### src/rtl/fifo_stream_reader.sv
// Pops a 32-bit sync FIFO under buffer credit and replays words on a valid/ready stream; fifo_re->m_valid is 2 cycles.
// Backpressure holds fifo_re low once the skid buffer is committed; FIFO_RDR_STATS_EN adds rd_count/miss_count.
module fifo_stream_reader #(
   parameter int DW          = 32,
   parameter int BUF_DEPTH   = 2,
   parameter int BACKOFF_CYC = 4
) (
   input  logic          clk,
   input  logic          rstn,
   input  logic          en,
   output logic          fifo_re,
   input  logic [DW-1:0] fifo_dout,
   input  logic          fifo_empty,
   output logic          m_valid,
   output logic [DW-1:0] m_data,
   input  logic          m_ready,
   output logic          busy
`ifdef FIFO_RDR_STATS_EN
   ,
   output logic [31:0]   rd_count,
   output logic [15:0]   miss_count
`endif
);

   localparam int PW = (BUF_DEPTH > 1) ? $clog2(BUF_DEPTH) : 1;
   localparam int OW = $clog2(BUF_DEPTH + 1);
   localparam int CW = $clog2(BACKOFF_CYC + 1);

   typedef enum logic [1:0] {
      S_IDLE,
      S_READ,
      S_BACKOFF
   } state_t;

   state_t          r_state;
   logic            r_pend;
   logic [CW-1:0]   r_cnt;
   logic [DW-1:0]   r_buf [BUF_DEPTH];
   logic [PW-1:0]   r_wr_ptr;
   logic [PW-1:0]   r_rd_ptr;
   logic [OW-1:0]   r_occ;

   logic            w_push;
   logic            w_miss;
   logic            w_pop;
   logic            w_credit_ok;

   function automatic logic [PW-1:0] ptr_inc(input logic [PW-1:0] p);
      return (p == PW'(BUF_DEPTH - 1)) ? '0 : p + PW'(1);
   endfunction

   assign w_push  = r_pend & ~fifo_empty;
   assign w_miss  = r_pend & fifo_empty;
   assign m_valid = (r_occ != '0);
   assign m_data  = r_buf[r_rd_ptr];
   assign w_pop   = m_valid & m_ready;

   // An in-flight pop already owns a slot, so the returning word can never overflow.
   assign w_credit_ok = (32'(r_occ) + 32'(r_pend)) < (32'(BUF_DEPTH) + 32'(w_pop));

   assign fifo_re = (r_state == S_READ) & en & w_credit_ok & ~w_miss;
   assign busy    = (r_state != S_IDLE) | r_pend | (r_occ != '0);

   always_ff @(posedge clk or negedge rstn) begin
      if (!rstn) begin
         r_state <= S_IDLE;
         r_cnt   <= '0;
         r_pend  <= 1'b0;
      end else begin
         r_pend <= fifo_re;
         case (r_state)
            S_IDLE: begin
               if (en) r_state <= S_READ;
            end
            S_READ: begin
               if (w_miss) begin
                  r_state <= S_BACKOFF;
                  r_cnt   <= CW'(BACKOFF_CYC);
               end else if (!en) begin
                  r_state <= S_IDLE;
               end
            end
            S_BACKOFF: begin
               if (w_miss) begin
                  r_cnt <= CW'(BACKOFF_CYC);
               end else if (r_cnt == CW'(1)) begin
                  r_state <= en ? S_READ : S_IDLE;
                  r_cnt   <= '0;
               end else begin
                  r_cnt <= r_cnt - CW'(1);
               end
            end
            default: r_state <= S_IDLE;
         endcase
      end
   end

   always_ff @(posedge clk or negedge rstn) begin
      if (!rstn) begin
         for (int i = 0; i < BUF_DEPTH; i++) r_buf[i] <= '0;
         r_wr_ptr <= '0;
         r_rd_ptr <= '0;
         r_occ    <= '0;
      end else begin
         if (w_push) begin
            r_buf[r_wr_ptr] <= fifo_dout;
            r_wr_ptr        <= ptr_inc(r_wr_ptr);
         end
         if (w_pop) r_rd_ptr <= ptr_inc(r_rd_ptr);
         case ({w_push, w_pop})
            2'b10:   r_occ <= r_occ + OW'(1);
            2'b01:   r_occ <= r_occ - OW'(1);
            default: r_occ <= r_occ;
         endcase
      end
   end

`ifdef FIFO_RDR_STATS_EN
   logic [31:0] r_rd_count;
   logic [15:0] r_miss_count;

   always_ff @(posedge clk or negedge rstn) begin
      if (!rstn) begin
         r_rd_count   <= '0;
         r_miss_count <= '0;
      end else begin
         if (w_push) r_rd_count <= r_rd_count + 32'd1;
         if (w_miss && (r_miss_count != 16'hFFFF)) r_miss_count <= r_miss_count + 16'd1;
      end
   end

   assign rd_count   = r_rd_count;
   assign miss_count = r_miss_count;
`endif

endmodule

### config.mk
export PLATFORM = ihp-sg13g2
export DESIGN_NAME = fifo_stream_reader
export DESIGN_NICKNAME = d
export VERILOG_FILES = /design/src/rtl/fifo_stream_reader.sv
export SDC_FILE = /design/constraint.sdc
export NUM_CORES = 1
export LEC_CHECK = 0
export BUFFER_PORTS_ARGS = -buffer_cell sg13g2_buf_2
export CAP_MARGIN = 40
export CELL_PAD_IN_SITES_DETAIL_PLACEMENT = 1
export CELL_PAD_IN_SITES_GLOBAL_PLACEMENT = 2
export CORE_MARGIN = 35
export CORE_UTILIZATION = 40
export DETAILED_ROUTE_END_ITERATION = 10
export PLACE_DENSITY_LB_ADDON = 0.1
export SKIP_LAST_GASP = 1
export SLEW_MARGIN = 20
export SYNTH_ARGS = -nofsm -noshare
export SYNTH_HDL_FRONTEND = slang
export SYNTH_SLANG_ARGS = --single-unit
### constraint.sdc
create_clock -name clk -period 1.19 [get_ports clk]
set_input_delay 0.119 -clock clk [delete_from_list [all_inputs] [get_ports clk]]
set_output_delay 0.119 -clock clk [all_outputs]
set_load 0.01 [all_outputs]
Yosys cells after proc, flatten, opt, wreduce, memory -nomap -nowiden:

Index checks and enable logic that the tools add are counted.

* $add $sub $neg: 7
* order comparisons: 4
* equality and inequality tests: 10
* mux-type cells: 20
* bitwise operators: 12
* reduce and logical (&&, ||, !) cells: 8

Operators with widths (number)
* $mux 32: 4
* $bwmux 64: 1
* $demux 32 s1: 1
* $mux 2: 5
* $mux 3: 3
* $ne 2x2->1 const B: 4
* $reduce_bool 2->1: 4
* $and 1x1->1: 6
* $pmux 2 s3: 1
* $pmux 3 s2: 1
* $eq 2x1->1 const B: 2
* $eq 2x2->1 const B: 2
* $ge 2x2->1 const B: 2
* $not 1->2: 2
* $pmux 2 s2: 1
* $reduce_and 4->1: 1
* $add 2x1->3: 1
* $add 2x1->3 const A: 1
* $eq 3x1->1 const B: 1
* $lt 3x3->1: 1
* $mux 1: 3
* $ne 3x3->1 const B: 1
* $sub 3x1->3 const B: 1
* $add 1x1->1 const B: 2
* 8 further kinds: 10

* register bits after elaboration: 74
* input port bits: 37
* output and inout port bits: 35
* logic and storage cells: 69

Depth between registers and ports, before layout:

Gate-level depths: netlist of the first run.

* word-level depth: 6
* gate-level depth with buffers: 5

Worst setup path before layout of the first run:

No wires, ideal clock.

* path type: reg-to-reg
* start point: reg r_pend
* end point: reg r_buf[32] in the netlist's numbering
* library setup time: 0.122 ns
* arrival time: 0.769 ns
* required time: 1.068 ns
* path slack: 0.300 ns
* cell stages (with the launch flop): 5
* path buffers: 1
* clock period less this slack: 0.890 ns
* path through: dfrbpq_1 > nand2b_2 > nor2_2 > buf_8 > mux2_1

* longest elaborated chain between the ends: 1

Ends and longest elaborated chain
* start: declaration: RTL line 36 `logic r_pend;`
* start signal: assignment: RTL line 70 `r_pend <= fifo_re;`
* $and 1x1->1: RTL line 52 `assign w_push = r_pend & ~fifo_empty;`
* end signal: indexed assignment: RTL line 106 `r_buf[r_wr_ptr] <= fifo_dout;`
* end: declaration: RTL line 38 `logic [DW-1:0] r_buf [BUF_DEPTH];`

Every way passes these cells.
A chain may end at the register's enable or synchronous reset.

Worst setup path after layout of the first run:

* start point: reg r_rd_ptr
* end point: out m_data[1]

* longest elaborated chain between the ends: 4

Ends and longest elaborated chain
* start: declaration: RTL line 40 `logic [PW-1:0] r_rd_ptr;`
* start signal: assignment: RTL line 109 `if (w_pop) r_rd_ptr <= ptr_inc(r_rd_ptr);`
* $not 1->2 (implied by the code): RTL line 55 `assign m_data = r_buf[r_rd_ptr];`
* $mux 32 (implied by the code) (3 in series): RTL line 55
* end: declaration: RTL line 15 `output logic [DW-1:0] m_data,`

Every way passes these cells. The select of a mux whose other input is x is not followed.

==> impl_metrics.yaml, run 1 <==
detailed_routing:
  drcViolationCount: 0
  drt_iter0_markers: 37
  postRouteWirelength_um: 12100
  via_count: 2158
  routed_via_density: 5.69
  route.antenna.remaining_nets: 0
  drt-pass1-iter-count: 3
  wire_per_inst_um: 32.1
global_route:
  grt_pass1_vias: 2551
  gr-usage-all-layers: 0.0446
  grt_pass1_wl_um: 18100
  grt_max_degree: 17
  antenna_found_initial: 0
  grt_overflow: 0
yosys:
  yosysTopAreaCell: "dfrbpq_1"
  syn_inst: 232
  synthDistinctLibCells: 25
  synth_comb_area_leader: "multiplexers"
  synth_xor_area_frac: 0.00726
  synth-simple-area-share: 0.0460
  synth_compound_area_frac: 0.0206
  syn_area_sq_um: 6000
  ys_ff_latch: 74
  ys_top_cells_by_area: "dfrbpq_1, mux2_1, buf_8"
  syn_nets: 269
  ys_warn_count: 1
  ys_seq_area_frac: 0.604
  yosysTopAreaCellShare: 0.604
  synth.avg_cell_area_sq_um: 25.9
  yosys-mux-area-fraction: 0.294
clock_network:
  clock_sinks: 74
  cts.path.max_buffers: 2
  h-tree-depth: 4
  path_clk_slew_ns: 0.03
  clock_latency_ns: 0.33
  cts-root-buf: "buf_4"
  cts_buffers: 17
  cts_tree: "done"
critical_path:
  end_kind: "output port"
  worstPathRequired_ns: 1.07
  criticalPathCategory: "reg2out"
  crit_fanout: 6
  cp.arrival_ns: 1.03
  worst_setup_path_start_kind: "flop"
die:
  start_util: 0.418
  core_area_sq_um: 14300
  tap-cell-count: 0
  die_h_um: 192
  die_w_um: 192
  rows: 31
  io_pins: 72
  dieArea_sq_um: 37000
timing:
  fin_skew_ns: 0.00274
  hold_viol: 0
  fmax_mhz: 873
  fin_tns_setup_ns: 0
  rsz0062_at_grt: "yes"
  slew_violations: 0
  fin_crit_ns: 1.15
  drv_fanout: 1
  layout_setup_ws_ns: 0.0442
  slew_headroom: 0.896
  period_share: 0.963
  setup_violations: 0
  tightest_slew_ns: 0.261
finish:
  fillers: 846
  drive_above_1_share: 0.288
  n_antenna_cell: 0
  nNetsFinal: 412
  final_core_util: 0.545
  syn_to_final_growth_pct: 30.3
power_and_ir_drop:
  p_leak_nw: 445
  power.share.switching: 0.214
  finalPower_mw: 9.85
  p_int_mw: 7.74
  p_comb_frac: 0.285
  pwr_density_cell_nw_per_um2: 1260
  power_frac_seq: 0.544
  power_switching_mw: 2.11
  clockPowerShare: 0.171
  ir_drop_uv: 12900
placed_design:
  dp.final_hpwl_um: 9310
  numPortBuffers: 71
  pre_cts_ws_ns: 0.0539
  place_congestion: 0.523
min_path:
  min_path_type: "in2reg"
run_status:
  violations: "max-fanout violations"
  status: "complete, but fails checks"
flow_run:
  cap_violations: 0
## logic make-up (layout without fill, tap and decap cells)
| group | Yosys count | count (layout) |
|---|---|---|
| mux | 97 | 97 |
| flops | 74 | 74 |
| simple gates | 29 | 29 |
| buf+inv | 16 | 163 |
| compound gates | 13 | 13 |
| xor+xnor | 3 | 3 |
## final timing paths
| check | startpoint | end | slack (ns) | cells after the start |
|---|---|---|---|---|
| min in group asynchronous | rstn | r_pend | 0.04 | 1 |
| setup reg to reg | r_pend | r_buf[44] | 0.14 | 4 |
| hold / removal | m_ready | r_rd_ptr | 0.02 | 3 |
| setup / recovery | r_rd_ptr | m_data[1] | 0.04 | 4 |
| hold reg to reg | r_wr_ptr | r_wr_ptr | 0.31 | 1 |
| max in group asynchronous | rstn | r_buf[38] | 0.77 | 3 |
## routing by layer
metal / GRT usage / vias up / wire (um)
Metal1: - / 1190 / -
Metal2: 0.110 / 968 / 6810
Metal3: 0.0726 / 0 / 5340
Metal4: 0 / 0 / 0
Metal5: 0 / - / 0
## cell usage in the layout (no fill, tap or decap), drive strengths merged, types with 2 or more instances in the layout
cell type	n
a21oi	6
and2	2
buf	120
dfrbpq	74
dlygate4sd3	33
inv	10
mux2	97
nand2	3
nand2b	3
nand3	3
nand3b	2
nor2	6
nor3	4
nor4	2
o21ai	6
xnor2	3
## Yosys cell counts (all sizes together)
cell type  number
nor3            4
or2             1
nand3b          2
a21oi           6
and3            1
buf            12
a221oi          1
and2            2
nor4            2
xnor2           3
nor2            6
mux2           97
o21ai           6
dfrbpq         74
or4             1
nand3           3
inv             4
nand2b          3
nand2           3
nor2b           1
## critical path, cell delays in order, from the launching register on
cell	delay (ns)
dfrbpq_2	0.24
buf_2	0.11
buf_1	0.08
mux2_1	0.17
buf_2	0.09
## state kept, by name (all words and copies together), names as in the netlist
register	flops
r_buf	64
r_cnt	3
r_occ	2
r_pend	1
r_rd_ptr	1
r_state	2
r_wr_ptr	1
## power groups by stage
stage | registers [mW] | logic (mW) | clock network (mW)
finish | 5.36 | 2.81 | 1.69
global route | 5.45 | 3.09 | 1.82
CTS | 5.37 | 2.83 | 1.73
detailed placement | 5.40 | 2.71 | 0
global placement | 5.39 | 2.68 | 0
floorplan | 5.23 | 1.72 | 0
## area by class of cell
cell class	count	area [sq um]	area share
inverters	4	21.8	0.00278
multi-input cells	142	2210	0.283
flip-flops and latches	74	3630	0.464
repair buffers	136	1530	0.196
clock inverters	6	32.7	0.00418
clock buffers	17	392	0.0501
## stage by stage
stage	hold slack (ns)	area, sq um	instances
after floorplan	0.208	6000	232
after global placement	0.281	6770	320
after CTS	0.00524	7750	376
after global routing	0.0158	7820	379
final	0.0204	7820	379
after detailed placement	0.285	6770	320
## what timing repair did
item                                   in CTS  in global routing
endpoints found under the hold margin      66                  0
setup endpoints to repair                  30                 39
resized for setup                           7                  7
setup buffers                               0                  3
hold buffers                               33                  0
No activity file was read; power rests on OpenSTA's default activity.
==> run 2: changes to the inputs <==
Settings changed: CORE_UTILIZATION 40 to 43.
Clock period 1.19 ns to 1.4 ns, I/O delays scaled along.
==> run 2 against run 1 <==
  * The flow still finishes with violations (max-fanout violations)
  * Register-to-register slack improved by 0.19 ns
  * Sequential power decreased by 15%
  * Final cell count fell by 0.53%
  * Final area shrank 1.2%
  * Clock skew is essentially flat
  * Combinational power fell by 17%
  * Non-clock buffer count shrank 2
  * Sequential cell count stayed put
  * First-iteration DRC count is 35% higher
  * Routed wire length barely moved
  * Via count is 1.2% higher
  * Critical path type unchanged
  * Largest power group unchanged
  * Highest routed layer unchanged
==> impl_metrics.yaml, run 2 (synthesized netlist as in run 1, its figures left out) <==
run_status:
  status: "complete, but fails checks"
  violations: "max-fanout violations"
timing:
  fin_tns_setup_ns: 0
  period_share: 0.922
  setup_violations: 0
  tightest_slew_ns: 0.237
  hold_viol: 0
  fmax_mhz: 775
  fin_crit_ns: 1.29
  rsz0062_at_grt: "no"
  slew_headroom: 0.905
  slew_violations: 0
  fin_skew_ns: 0.00320
  drv_fanout: 1
detailed_routing:
  postRouteWirelength_um: 12100
  drt-pass1-iter-count: 3
  via_count: 2184
  drt_iter0_markers: 50
  metal3WireLength_um: 5600
  highest_layer: "Metal3"
  drcViolationCount: 0
  wire_per_inst_um: 32.2
  dr_wl_metal4_um: 0
  metal2_length_um: 6550
  routed_via_density: 5.79
  route.antenna.remaining_nets: 0
clock_network:
  clock_sinks: 74
  cts_setup_buffers: 0
  h-tree-depth: 4
  clock_latency_ns: 0.33
  cts-root-buf: "buf_4"
  cts_buffers: 17
  path_clk_slew_ns: 0.03
  cts_tree: "done"
  cts.path.max_buffers: 2
critical_path:
  criticalPathCategory: "reg2out"
  worstPathRequired_ns: 1.26
  cp.arrival_ns: 1.15
  r2r-start: "r_pend"
  ff2ff_setup_slack_ns: 0.33
  cp-startpoint: "r_rd_ptr"
  r2r_end: "r_buf[38]"
  worst_setup_path_start_kind: "flop"
  end_kind: "output port"
  crit_fanout: 7
  worst_r2r_path_depth: 4
  crit_end: "m_data[1]"
power_and_ir_drop:
  clockPowerShare: 0.172
  p_int_mw: 6.51
  p_leak_nw: 383
  ir_drop_uv: 7320
  power.share.switching: 0.217
  pwr_density_cell_nw_per_um2: 1080
  power_frac_seq: 0.548
  power_switching_mw: 1.80
  p_comb_frac: 0.281
  finalPower_mw: 8.31
die:
  core_area_sq_um: 13300
  start_util: 0.450
  rows: 30
  die_w_um: 188
  io_pins: 72
  die_h_um: 188
  tap-cell-count: 0
  dieArea_sq_um: 35400
global_route:
  grt_pass1_wl_um: 18200
  grt_overflow: 0
  grt_pass1_vias: 2552
  gr-usage-all-layers: 0.0463
  antenna_found_initial: 0
  grt_max_degree: 17
min_path:
  min_path_type: "in2reg"
finish:
  final_area_sq_um: 7730
  n_antenna_cell: 0
  top_register: "r_buf"
  largest_register_ffs: 64
  nNetsFinal: 410
  final_common_cell: "mux2_1"
  drive_above_1_share: 0.271
  syn_to_final_growth_pct: 28.8
  reg_top3: "r_buf: 64 flops, r_cnt: 3 flops"
  layout.cells.non_filler: 377
  most-common-layout-cells: "mux2_1, buf_2, dfrbpq_1"
placed_design:
  placedCellCount: 321
  numPortBuffers: 71
  placed_cell_area_sq_um: 6760
  place_congestion: 0.530
  dp.final_hpwl_um: 9430
flow_run:
  cap_violations: 0
run 2: power by group through the flow:
| stage | Combinational, mW | Sequential (mW) | Clock (mW) |
|---|---|---|---|
| after floorplan | 1.46 | 4.45 | 0 |
| after global placement | 2.30 | 4.58 | 0 |
| after detailed placement | 2.34 | 4.59 | 0 |
| after CTS | 2.40 | 4.57 | 1.46 |
| after global routing | 2.57 | 4.64 | 1.54 |
| final | 2.33 | 4.55 | 1.43 |
run 2: worst min-delay path by stage:
stage | start | to | slack (ns) | depth (start not counted)
CTS | fifo_dout[9] | r_buf[41] | 0.001 | 2
detailed placement | en | r_state[0] | 0.30 | 2
floorplan | en | r_state[0] | 0.23 | 1
global route | fifo_dout[18] | r_buf[18] | 0.005 | 2
finish | fifo_dout[18] | r_buf[18] | 0.03 | 2
global placement | en | r_state[0] | 0.30 | 2
run 2: stage by stage:
stage                     hold slack (ns)  worst slack, ns  utilization
after floorplan                     0.229            0.510            -
after global placement              0.305            0.300        0.507
after detailed placement            0.303            0.293        0.507
after CTS                         0.00112          0.00535        0.570
after global routing              0.00479          0.00205        0.579
final                              0.0302            0.109        0.579
run 2: layout make-up:
class | instances | area, sq um
multi-input cells | 142 | 2210
clock inverters | 6 | 32.7
inverters | 4 | 21.8
flip-flops and latches | 74 | 3630
repair buffers | 134 | 1450
fillers | 771 | 5610
clock buffers | 17 | 392
run 2: critical path: stages, from the launching register on:
cell	delay (ns)
dfrbpq_1	0.26
buf_8	0.13
buf_2	0.14
mux2_1	0.19
buf_2	0.10
run 2: layer usage:
| metal | vias to the layer above | global-route usage |
|---|---|---|
| Metal5 | - | 0 |
| Metal3 | 0 | 0.0794 |
| Metal1 | 1174 | - |
| Metal2 | 1010 | 0.108 |
| Metal4 | 0 | 0 |
run 2: what timing repair did:
item	in CTS	in global routing
hold buffers	25	8
setup endpoints to repair	7	6
endpoints found under the hold margin	36	12
resized for setup	1	1
